[src/rtl/int_arbiter.sv]
// Priority interrupt controller: synchronises raw request lines, latches rising edges as pending,
// and presents the lowest-index eligible source to the CPU over a valid/ack handshake with EOI nesting.
module int_arbiter #(
    parameter int              N_SRC    = 16,
    parameter int              ID_W     = (N_SRC > 1) ? $clog2(N_SRC) : 1,
    parameter logic [N_SRC-1:0] MASK_RST = '1
) (
    input  logic             clk,
    input  logic             RESETN,
    input  logic [N_SRC-1:0] int_raw,
    input  logic             mask_we,
    input  logic [N_SRC-1:0] mask_wdata,
    input  logic             ovf_clr,
    output logic             irq_valid,
    output logic [ID_W-1:0]  irq_id,
    input  logic             irq_ack,
    input  logic             irq_eoi,
    output logic [N_SRC-1:0] pending,
    output logic [N_SRC-1:0] in_service,
    output logic [N_SRC-1:0] overflow
);

    typedef enum logic {IDLE, REQ} state_t;

    state_t           state_q, state_d;
    logic [ID_W-1:0]  id_q, id_d;
    logic [N_SRC-1:0] sync1_q, sync2_q, prev_q;
    logic [N_SRC-1:0] pending_q, pending_d;
    logic [N_SRC-1:0] in_service_q, in_service_d;
    logic [N_SRC-1:0] overflow_q, overflow_d;
    logic [N_SRC-1:0] mask_q, mask_d;

    logic [N_SRC-1:0] rise, lowest_is, eligible, held_vec, ack_vec, eoi_vec;
    logic [ID_W-1:0]  winner;
    logic             ack_fire;

    // Isolating the lowest in-service bit gives both the EOI target and the
    // preemption threshold: (lowest - 1) is all ones below top, or all ones when idle.
    assign rise      = sync2_q & ~prev_q;
    assign lowest_is = in_service_q & (~in_service_q + N_SRC'(1));
    assign eligible  = pending_q & mask_q & (lowest_is - N_SRC'(1));
    assign held_vec  = N_SRC'(1) << id_q;
    assign ack_fire  = (state_q == REQ) && irq_ack;
    assign ack_vec   = ack_fire ? held_vec : '0;
    assign eoi_vec   = irq_eoi ? lowest_is : '0;

    // NOTE: every always_comb output gets a default first so no latch is inferred.
    always_comb begin
        winner = '0;
        for (int i = N_SRC - 1; i >= 0; i--) begin
            if (eligible[i]) winner = ID_W'(i);
        end
    end

    always_comb begin
        // EOI retires the old lowest bit before the accepted source is added.
        in_service_d = (in_service_q & ~eoi_vec) | ack_vec;
        pending_d    = (pending_q & ~ack_vec) | rise;
        overflow_d   = (ovf_clr ? '0 : overflow_q) | (rise & pending_q);
        mask_d       = mask_we ? mask_wdata : mask_q;
    end

    always_comb begin
        state_d = state_q;
        id_d    = id_q;
        case (state_q)
            IDLE: begin
                if (|eligible) begin
                    state_d = REQ;
                    id_d    = winner;
                end
            end
            REQ: begin
                if (ack_fire || !(|(eligible & held_vec))) state_d = IDLE;
            end
            default: state_d = IDLE;
        endcase
    end

    always_comb begin
        irq_valid  = (state_q == REQ);
        irq_id     = id_q;
        pending    = pending_q;
        in_service = in_service_q;
        overflow   = overflow_q;
    end

    // NOTE: sequential state uses non-blocking assignments so all flops update together.
    always_ff @(posedge clk or negedge RESETN) begin
        if (!RESETN) begin
            state_q      <= IDLE;
            id_q         <= '0;
            sync1_q      <= '0;
            sync2_q      <= '0;
            prev_q       <= '0;
            pending_q    <= '0;
            in_service_q <= '0;
            overflow_q   <= '0;
            mask_q       <= MASK_RST;
        end else begin
            state_q      <= state_d;
            id_q         <= id_d;
            sync1_q      <= int_raw;
            sync2_q      <= sync1_q;
            prev_q       <= sync2_q;
            pending_q    <= pending_d;
            in_service_q <= in_service_d;
            overflow_q   <= overflow_d;
            mask_q       <= mask_d;
        end
    end

endmodule

[config.mk]
export PLATFORM = ihp-sg13g2
export DESIGN_NAME = int_arbiter
export DESIGN_NICKNAME = d
export VERILOG_FILES = /design/src/rtl/int_arbiter.sv
export SDC_FILE = /design/constraint.sdc
export NUM_CORES = 1
export LEC_CHECK = 0
export CAP_MARGIN = 20
export CORE_ASPECT_RATIO = 0.75
export CORE_MARGIN = 20
export CORE_UTILIZATION = 45
export CTS_BUF_LIST = sg13g2_buf_4
export CTS_CLUSTER_SIZE = 5
export DETAILED_ROUTE_END_ITERATION = 16
export DONT_BUFFER_PORTS = 1
export HOLD_SLACK_MARGIN = 0.06
export SLEW_MARGIN = 20
export SYNTH_ARGS = -nofsm -noshare
export SYNTH_HDL_FRONTEND = slang
export SYNTH_SLANG_ARGS = --single-unit
[constraint.sdc]
create_clock -name clk -period 1.61 [get_ports clk]
set_input_delay 0.161 -clock clk [delete_from_list [all_inputs] [get_ports clk]]
set_output_delay 0.161 -clock clk [all_outputs]
set_load 0.05 [all_outputs]
==> results of run 1 <==
-- metal layers --
metal,global-route usage,up-vias,share of wire
Metal5,0,-,0
Metal3,0.130,75,0.48
Metal2,0.169,1679,0.50
Metal4,0.00166,0,0.029
Metal1,-,1882,-
-- path summary, 6_finish.rpt --
| path | from | endpoint | cells past startpoint |
|---|---|---|---|
| max reg2reg | in_service[5]$_DFF_PN0_ | irq_id[0]$_DFFE_PN0P_ | 7 |
| max | in_service[5]$_DFF_PN0_ | irq_id[0]$_DFFE_PN0P_ | 7 |
| min in group clk | irq_ack | in_service[11]$_DFF_PN0_ | 3 |
| min reg2reg | sync1_q[11]$_DFF_PN0_ | sync2_q[11]$_DFF_PN0_ | 0 |
| max in group asynchronous | RESETN | prev_q[7]$_DFF_PN0_ | 0 |
| min | RESETN | mask_q[5]$_DFFE_PN1P_ | 0 |
-- what timing repair did --
item | in CTS | in global routing
endpoints found under the setup margin | 0 | 0
resized for setup | 0 | 0
hold endpoints to repair | 177 | 117
-- sequential cells by signal, summed over array words and instances (netlist names) --
name	count
pending	16
overflow	16
irq_valid	1
irq_id	4
prev_q	16
sync2_q	16
mask_q	16
in_service	16
sync1_q	16
-- Yosys cell counts --
library cell and n:
nand2b_1 19, buf_1 7, nand4_1 2, and4_1 1, or3_1 2, nor3_2 1
a22oi_1 7, a221oi_1 2, or4_1 3, nor2_1 43, and3_1 1, mux2_1 3
nand3b_1 14, nand2_1 19, dfrbpq_1 117, nand2_2 1, or2_1 7, nand3_1 6
nor4_1 1, nor3_1 6, a21oi_1 26, buf_4 2, o21ai_1 84, a21o_1 3
nor2b_1 17, nor4_2 1, or3_2 1, inv_1 37, a21oi_2 1
-- power groups by stage --
stage	Combinational, mW	Sequential, mW	Clock (mW)
3_5_place_dp	2.09	4.66	0
3_3_place_gp	2.06	4.65	0
5_1_grt	2.40	4.65	2.11
2_1_floorplan	1.14	5.02	0
6_report	2.22	4.62	1.93
4_1_cts	2.20	4.63	1.95
-- area by class of cell --
| class | instances | area, um^2 |
|---|---|---|
| flip-flops and latches | 117 | 5730 |
| clock inverters | 11 | 59.9 |
| inverters | 37 | 201 |
| multi-input cells | 271 | 2530 |
| fillers | 962 | 7580 |
| clock buffers | 49 | 711 |
| repair buffers | 102 | 1200 |
-- cells by family (layout without fill, tap and decap cells) --
logic type | Yosys count | in the layout | synth area share
mux | 3 | 3 | 0.00637
flops | 117 | 117 | 0.671
buf+inv | 46 | 199 | 0.0329
compound gates | 123 | 123 | 0.135
simple gates | 145 | 145 | 0.154
-- metrics by stage --
step | cells | util | area (um^2)
2_1_floorplan | 434 | - | 8540
3_3_place_gp | 474 | 0.490 | 8820
3_5_place_dp | 474 | 0.490 | 8820
4_1_cts | 585 | 0.579 | 10400
5_1_grt | 587 | 0.579 | 10400
6_report | 587 | 0.579 | 10400
==> flow_metrics.py, run 1 <==
metrics = {
    "place": {
        "port_buffers": 0,
        "post-place-ws_ns": 0.173,
        "globalplace.congestion": 0.527,
        "dp_hpwl_um": 12100,
    },
    "clock_tree": {
        "cts_tree": "built",
        "numCtsBuffers": 49,
        "cts_max_level": 5,
        "cts-root-buf": "buf_4",
        "clk_pin_slew_ns": 0.04,
        "cts_max_path_buffers": 3,
        "cts_setup_buffers": 0,
        "holdBufCountCts": 51,
        "clock_sinks": 117,
        "insertion_delay_ns": 0.39,
    },
    "global_route": {
        "grt_pass1_wl_um": 26300,
        "antenna_found_initial": 0,
        "gr-total-overflow": 0,
        "grt_usage": 0.0740,
        "grt_max_degree": 118,
        "grt_pass1_vias": 3784,
    },
    "logic_synthesis": {
        "synth.net_count": 472,
        "ys_warn_count": 1,
        "ys_seq_area_frac": 0.671,
        "yosysTopAreaCellShare": 0.671,
        "synth_cells": 434,
        "avgSynthCellArea_um2": 19.7,
        "netlist_area_mm2": 0.00854,
        "synth.area.top_cells": "dfrbpq_1 (67%), o21ai_1 (8.9%), nor2_1 (3.7%)",
        "yosys.cell_types.count": 29,
        "synth_seq_cells": 117,
        "yosysTopAreaCell": "dfrbpq_1",
    },
    "route": {
        "wl_metal2_um": 8760,
        "wl_metal3_um": 8420,
        "vias_per_cell": 6.19,
        "drc": 0,
        "post_drt_wl_per_cell_um": 30.1,
        "firstDrtPassIters": 4,
        "ant_nets": 0,
        "wl_metal4_um": 511,
        "via_count": 3636,
        "drt-total-wl_um": 17700,
        "drt_iter0_drc": 172,
    },
    "timing": {
        "timing.fmax_ghz": 0.687,
        "setup_viol": 0,
        "skew_ns": 0.0114,
        "min_period_ns": 1.46,
        "drv_fanout": 1,
        "worst_hold_slack_ns": -0.114,
        "rsz0062_at_grt": "no",
        "setup_slack_ns": 0.154,
        "finalSetupTns_ns": 0,
        "hold_viol_final": 117,
        "period_share": 0.904,
        "maxSlewHeadroom": 0.844,
        "worst_pin_slew_ns": 0.391,
        "maxSlewViolCount": 0,
    },
    "worst_setup_path": {
        "worstSetupPathType": "reg2reg",
        "cpLargestDelayFamily": "simple AND/OR/NAND/NOR gates",
        "worstPathRequired_ns": 1.88,
        "start_kind": "flip-flop",
        "critPathArrivalTime_ns": 1.72,
        "path_max_fanout": 5,
        "endpoint_kind": "flip-flop",
        "slowest_stage": "or4_1",
        "max_stage_delay_ns": 0.29,
        "path_common_cell": "nand3_1",
        "worstPathCellList": "nor3_1, nand3_1, or4_1, o21ai_1, nand3_1, a221oi_1, mux2_1",
        "crit_buf_inv": 0,
        "r2r_slack_ns": 0.15,
    },
    "power_and_ir_drop": {
        "p_total_mw": 8.77,
        "ir_drop_uv": 10700,
        "clkPwrFrac": 0.220,
        "p_leak_nw": 539,
        "p_int_mw": 6.18,
        "p_seq_frac": 0.527,
        "p_sw_frac": 0.296,
        "p_sw_mw": 2.59,
        "combinationalPowerShare": 0.253,
        "p_per_area_mw_per_mm2": 841,
    },
    "floorplanning": {
        "start_util": 0.474,
        "dieArea_mm2": 0.0317,
        "tap_cells": 0,
        "die_x_um": 199,
        "std_cell_rows": 30,
        "num_io_pins": 91,
        "core_area_mm2": 0.0180,
        "dieHeight_um": 159,
    },
    "flow_run": {
        "maxCapViolations": 0,
    },
    "final_layout": {
        "diodes": 0,
        "area_growth_pct": 22.2,
        "final_common_cell": "dfrbpq_1",
        "drive_gt1_frac": 0.0937,
        "mostFrequentLayoutCells": "dfrbpq_1 (117), o21ai_1 (84), dlygate4sd3_1 (51)",
        "final_nets": 616,
    },
    "run_status": {
        "violations": "negative hold slack, max-fanout violations",
        "outcome": "finished with violations",
    },
    "worst_hold_path": {
        "hp-class": "in2async",
    },
}
(Power assumes the default switching activity.)
==> run 2, diff against run 1 <==
--- a/config.mk
+++ b/config.mk
@@ -8,7 +8,7 @@
 export CAP_MARGIN = 20
 export CORE_ASPECT_RATIO = 0.75
 export CORE_MARGIN = 20
-export CORE_UTILIZATION = 45
+export CORE_UTILIZATION = 30
 export CTS_BUF_LIST = sg13g2_buf_4
 export CTS_CLUSTER_SIZE = 5
 export DETAILED_ROUTE_END_ITERATION = 16
==> flow_metrics.py, run 2 (synthesis gave the netlist of run 1 again) <==
metrics = {
    "clock_tree": {
        "numCtsBuffers": 49,
        "holdBufCountCts": 51,
        "cts_tree": "built",
        "clock_sinks": 117,
        "post_cts_resized": 0,
        "insertion_delay_ns": 0.38,
        "cts_max_level": 5,
        "cts_setup_buffers": 0,
        "cts_max_path_buffers": 3,
        "clk_pin_slew_ns": 0.04,
        "cts-root-buf": "buf_4",
    },
    "route": {
        "firstDrtPassIters": 4,
        "drt_iter0_drc": 199,
        "via_count": 3684,
        "drt-total-wl_um": 19200,
        "ant_nets": 0,
        "drc": 0,
        "post_drt_wl_per_cell_um": 32.4,
        "vias_per_cell": 6.22,
    },
    "final_layout": {
        "drive_gt1_frac": 0.0963,
        "stdcell_area_mm2": 0.0106,
        "final_common_cell": "dfrbpq_1",
        "num-fill-cells": 1667,
        "diodes": 0,
        "multi_input_area_mm2": 0.00253,
        "mostFrequentLayoutCells": "dfrbpq_1 (117), o21ai_1 (84), buf_1 (52), dlygate4sd3_1 (52), buf_4 (49)",
        "final_nets": 621,
        "regArea_mm2": 0.00573,
        "area_growth_pct": 23.6,
    },
    "timing": {
        "drv_fanout": 3,
        "period_share": 0.921,
        "maxSlewViolCount": 0,
        "maxSlewHeadroom": 0.810,
        "min_period_ns": 1.48,
        "timing.fmax_ghz": 0.674,
        "worst_hold_slack_ns": 0.0813,
        "finalSetupTns_ns": 0,
        "rsz0062_at_grt": "no",
        "hold_viol_final": 0,
        "worst_pin_slew_ns": 0.477,
        "setup_viol": 0,
        "skew_ns": 0.0113,
    },
    "place": {
        "globalplace.congestion": 0.532,
        "dp_hpwl_um": 13600,
        "port_buffers": 0,
        "post_dp_cell_area_mm2": 0.00883,
    },
    "worst_setup_path": {
        "cp.depth": 7,
        "r2r_slack_ns": 0.13,
        "worstPathCellList": "nor3_1, nand3_1, or4_1, nor4_2, o21ai_1, a221oi_1, a21o_1",
        "r2r_cells": 7,
        "r2r_start": "in_service[6]$_DFF_PN0_",
        "cpLargestDelayFamily": "simple AND/OR/NAND/NOR gates",
        "critPathArrivalTime_ns": 1.74,
        "worstSetupPathType": "reg2reg",
        "worstPathRequired_ns": 1.86,
        "endpoint_kind": "flip-flop",
        "r2r-end": "irq_id[1]$_DFFE_PN0P_",
        "slowest_stage": "or4_1",
        "crit_buf_inv": 0,
        "start_kind": "flip-flop",
        "path_max_fanout": 5,
        "max_stage_delay_ns": 0.29,
    },
    "floorplanning": {
        "dieHeight_um": 186,
        "tap_cells": 0,
        "std_cell_rows": 37,
        "start_util": 0.314,
        "core_area_mm2": 0.0272,
        "die_x_um": 235,
        "num_io_pins": 91,
        "dieArea_mm2": 0.0437,
    },
    "flow_run": {
        "maxCapViolations": 0,
    },
    "global_route": {
        "grt_pass1_wl_um": 28500,
        "grt_usage": 0.0586,
        "gr-total-overflow": 0,
        "grt_max_degree": 118,
        "antenna_found_initial": 0,
        "grt_pass1_vias": 3890,
    },
    "run_status": {
        "violations": "max-fanout violations",
        "outcome": "finished with violations",
    },
    "worst_hold_path": {
        "holdPathStages": 2,
        "holdPathEnd": "in_service[3]$_DFF_PN0_",
        "hold_start": "irq_ack",
        "hp-class": "in2reg",
    },
    "power_and_ir_drop": {
        "p_per_area_mw_per_mm2": 838,
        "ir_drop_uv": 17200,
        "p_leak_nw": 1110,
        "p_total_mw": 8.85,
    },
}
[run 2: cell count changes in the layout (fill, tap and decap cells not counted)]
| cell | before | now |
|---|---|---|
| buf_1 | 50 | 52 |
| buf_16 | 0 | 2 |
| dlygate4sd3_1 | 51 | 52 |
[run 2: worst max path at each step]
| stage | startpoint | to | slack [ns] |
|---|---|---|---|
| after floorplan | in_service[0]$_DFF_PN0_ | irq_id[1]$_DFFE_PN0P_ | 0.003 |
| after global placement | in_service[5]$_DFF_PN0_ | irq_id[0]$_DFFE_PN0P_ | 0.27 |
| after detailed placement | in_service[6]$_DFF_PN0_ | irq_id[1]$_DFFE_PN0P_ | 0.15 |
| after CTS | in_service[6]$_DFF_PN0_ | irq_id[1]$_DFFE_PN0P_ | 0.13 |
| after global routing | in_service[6]$_DFF_PN0_ | irq_id[1]$_DFFE_PN0P_ | 0.04 |
| final | in_service[6]$_DFF_PN0_ | irq_id[1]$_DFFE_PN0P_ | 0.13 |
[run 2: power by group]
group / total (mW) / internal, mW / switching [mW]
combinational: 2.30 / 0.734 / 1.56
clock: 1.94 / 1.13 / 0.814
sequential: 4.61 / 4.33 / 0.281
[run 2: per-layer routing]
layer   wire length (um)  global-route usage  vias to the layer above
Metal5                 0                   0                        -
Metal2              9130               0.137                     1688
Metal1                 -                   -                     1887
Metal4               809             0.00133                        0
Metal3              9270               0.100                      109
[run 2: final cells by class]
type,instances,share of cell area
multi-input combinational,271,0.240
sequential,117,0.543
timing repair buffer,107,0.126
clock buffer,49,0.0674
clock inverter,11,0.00567
inverter,37,0.0191
[run 2: worst reg2reg max path, delay by kind of cell (launching register included)]
kind,cells,stage delay (ns)
compound gates,3,0.41
simple gates,4,0.76
flops,1,0.18
[run 2: per-stage QoR]
step | cells | util | setup WS [ns]
2_1_floorplan | 434 | - | 0.00339
3_3_place_gp | 476 | 0.325 | 0.274
3_5_place_dp | 476 | 0.325 | 0.153
4_1_cts | 587 | 0.384 | 0.129
5_1_grt | 592 | 0.388 | 0.0427
6_report | 592 | 0.388 | 0.127
==> run 3, diff against run 2 <==
--- a/config.mk
+++ b/config.mk
@@ -5,15 +5,16 @@
 export SDC_FILE = /design/constraint.sdc
 export NUM_CORES = 1
 export LEC_CHECK = 0
+export ABC_AREA = 1
 export CAP_MARGIN = 20
 export CORE_ASPECT_RATIO = 0.75
 export CORE_MARGIN = 20
 export CORE_UTILIZATION = 30
-export CTS_BUF_LIST = sg13g2_buf_4
 export CTS_CLUSTER_SIZE = 5
 export DETAILED_ROUTE_END_ITERATION = 16
 export DONT_BUFFER_PORTS = 1
 export HOLD_SLACK_MARGIN = 0.06
+export SKIP_LAST_GASP = 1
 export SLEW_MARGIN = 20
 export SYNTH_ARGS = -nofsm -noshare
 export SYNTH_HDL_FRONTEND = slang
==> flow_metrics.py, run 3 <==
metrics = {
    "run_status": {
        "outcome": "finished with violations",
        "violations": "max-fanout violations, negative setup slack",
    },
    "logic_synthesis": {
        "synth.area.top_cells": "dfrbpq_1 (68%), o21ai_1 (6.0%), nand2b_1 (4.5%)",
        "synth_cells": 451,
        "yosys.cell_types.count": 22,
        "ys_warn_count": 1,
        "synth.net_count": 489,
        "synthTopCellsByCount": "dfrbpq_1 (117), inv_1 (60), o21ai_1 (56)",
        "yosysTopAreaCellShare": 0.676,
        "yosysTopAreaCell": "dfrbpq_1",
        "avgSynthCellArea_um2": 18.8,
        "synthFlopType": "dfrbpq_1",
        "ys_seq_area_frac": 0.676,
        "netlist_area_mm2": 0.00847,
        "yosysMostFrequentCell": "dfrbpq_1",
        "synth_seq_cells": 117,
    },
    "global_route": {
        "grt_max_degree": 118,
        "use_metal4": 0.00164,
        "antenna_found_initial": 0,
        "grt_pass1_vias": 3904,
        "grt_pass1_wl_um": 27100,
        "top_usage_layer": "Metal2",
        "globalRoutemetal3Util": 0.105,
        "gr-total-overflow": 0,
        "grt_usage": 0.0561,
        "metal2_usage": 0.119,
    },
    "timing": {
        "period_share": 1.20,
        "timing.fmax_ghz": 0.516,
        "maxSlewViolCount": 0,
        "setup_slack_ns": -0.328,
        "min_period_ns": 1.94,
        "setup_viol": 5,
        "hold_viol_final": 0,
        "worst_hold_slack_ns": 0.189,
        "rsz0062_at_grt": "yes",
        "worst_pin_slew_ns": 0.314,
        "drv_fanout": 3,
        "maxSlewHeadroom": 0.875,
        "skew_ns": 0.00400,
    },
    "clock_tree": {
        "cts_max_level": 5,
        "cts-root-buf": "buf_8",
        "cts_max_path_buffers": 3,
        "numCtsBuffers": 49,
        "clk_pin_slew_ns": 0.02,
        "insertion_delay_ns": 0.36,
        "cts_tree": "built",
        "clock_sinks": 117,
    },
    "power_and_ir_drop": {
        "p_int_mw": 8.66,
        "combinationalPowerShare": 0.279,
        "clkPwrFrac": 0.337,
        "p_seq_frac": 0.383,
        "p_sw_mw": 3.49,
        "ir_drop_uv": 13400,
        "p_sw_frac": 0.287,
        "p_leak_nw": 1070,
        "p_per_area_mw_per_mm2": 1050,
    },
    "place": {
        "port_buffers": 0,
        "globalplace.congestion": 0.527,
        "dp_hpwl_um": 13200,
        "placed_cells": 518,
    },
    "worst_hold_path": {
        "hp-class": "reg2reg",
        "holdPathStages": 0,
    },
    "worst_setup_path": {
        "endpoint_kind": "flip-flop",
        "start_kind": "flip-flop",
        "worstSetupPathType": "reg2reg",
        "path_max_fanout": 4,
        "critPathArrivalTime_ns": 2.18,
        "worstPathRequired_ns": 1.86,
        "r2r_cells": 25,
    },
    "floorplanning": {
        "core_area_mm2": 0.0271,
        "dieHeight_um": 186,
        "std_cell_rows": 37,
        "num_io_pins": 91,
        "tap_cells": 0,
        "die_x_um": 234,
        "dieArea_mm2": 0.0434,
        "start_util": 0.313,
    },
    "final_layout": {
        "final_common_cell": "dfrbpq_1",
        "final_nets": 670,
        "num-fill-cells": 1581,
        "fin_cells": 642,
        "drive_gt1_frac": 0.139,
        "area_growth_pct": 36.9,
        "diodes": 0,
        "mostFrequentLayoutCells": "dfrbpq_1 (112), buf_1 (78), inv_1 (69)",
    },
    "route": {
        "vias_per_cell": 5.65,
        "ant_nets": 0,
        "firstDrtPassIters": 4,
        "post_drt_wl_per_cell_um": 28.5,
        "drc": 0,
        "via_count": 3627,
        "drt_iter0_drc": 178,
        "drt-total-wl_um": 18300,
    },
    "flow_run": {
        "maxCapViolations": 0,
    },
}
## run 3: metal layers
layer	vias to the layer above	wire [um]
Metal5	-	0
Metal4	0	314
Metal3	54	9400
Metal2	1656	8570
Metal1	1917	-
## run 3: timing repair
item	in CTS	in global routing
endpoints found under the setup margin	6	6
endpoints found under the hold margin	169	61
pin swaps	4	2
setup buffers	7	0
hold buffers	51	3
gates resized for setup	5	5
## run 3: worst paths after layout
check                                         from                       end  slack, ns
max reg2reg                in_service[0]$_DFF_PN0_     irq_id[0]$_DFFE_PN0P_      -0.33
max in group asynchronous                   RESETN      prev_q[13]$_DFF_PN0_       0.92
min in group asynchronous                   RESETN  in_service[15]$_DFF_PN0_       0.50
min                          sync1_q[13]$_DFF_PN0_     sync2_q[13]$_DFF_PN0_       0.19
min reg2reg                  sync1_q[13]$_DFF_PN0_     sync2_q[13]$_DFF_PN0_       0.19
max                        in_service[0]$_DFF_PN0_     irq_id[0]$_DFFE_PN0P_      -0.33
## run 3: cell families after synthesis
group / Yosys count / synth area share
buffers and inverters: 67 / 0.0445
flip-flops: 117 / 0.676
AND/OR/NAND/NOR: 190 / 0.196
AO/OA/AOI/OAI: 77 / 0.0833
## run 3: power by group through the flow
stage                     Combinational [mW]  Clock [mW]  Sequential (mW)
final                                   3.40        4.10             4.66
after CTS                               3.21        4.15             4.66
after detailed placement                2.91           0             4.69
after floorplan                         1.47           0             5.07
after global placement                  2.82           0             4.68
after global routing                    3.72        4.30             4.70
## run 3: area by class of cell
type,instances,area (um^2),share of cell area
Clock buffer,50,1510,0.130
Clock inverter,11,59.9,0.00516
Inverter,60,334,0.0288
Multi-Input combinational cell,267,2380,0.205
Sequential cell,117,5740,0.495
Timing Repair Buffer,137,1570,0.136
## run 3: critical path, stage by stage (launching register included)
cell      delay, ns
dfrbpq_2       0.18
nor2_2         0.06
nand4_1        0.09
buf_2          0.11
nor3_2         0.08
nand3_1        0.12
nor3_2         0.12
nand3_1        0.10
buf_4          0.11
nor2_2         0.06
nand3b_1       0.15
nand2_1        0.08
nand2_2        0.05
nand2_2        0.04
nand2_2        0.05
nand2_2        0.03
nand2_2        0.05
nand2_2        0.04
nand2_2        0.05
nand2_2        0.03
nand2_2        0.04
nand2_2        0.03
nand2_2        0.05
nand2_2        0.03
nand2_2        0.04
nand2_2        0.03
## run 3: through the flow
step	power (mW)	utilization	TNS [ns]	cell area, um^2	setup WS [ns]
after detailed placement	7.60	0.332	-1.83	8970	-0.411
after global routing	12.7	0.429	-1.98	11600	-0.458
final	12.2	0.429	-1.26	11600	-0.328
after floorplan	6.54	-	-0.998	8490	-0.360
after CTS	12.0	0.423	-1.03	11500	-0.269
after global placement	7.50	0.332	-1.01	8970	-0.265
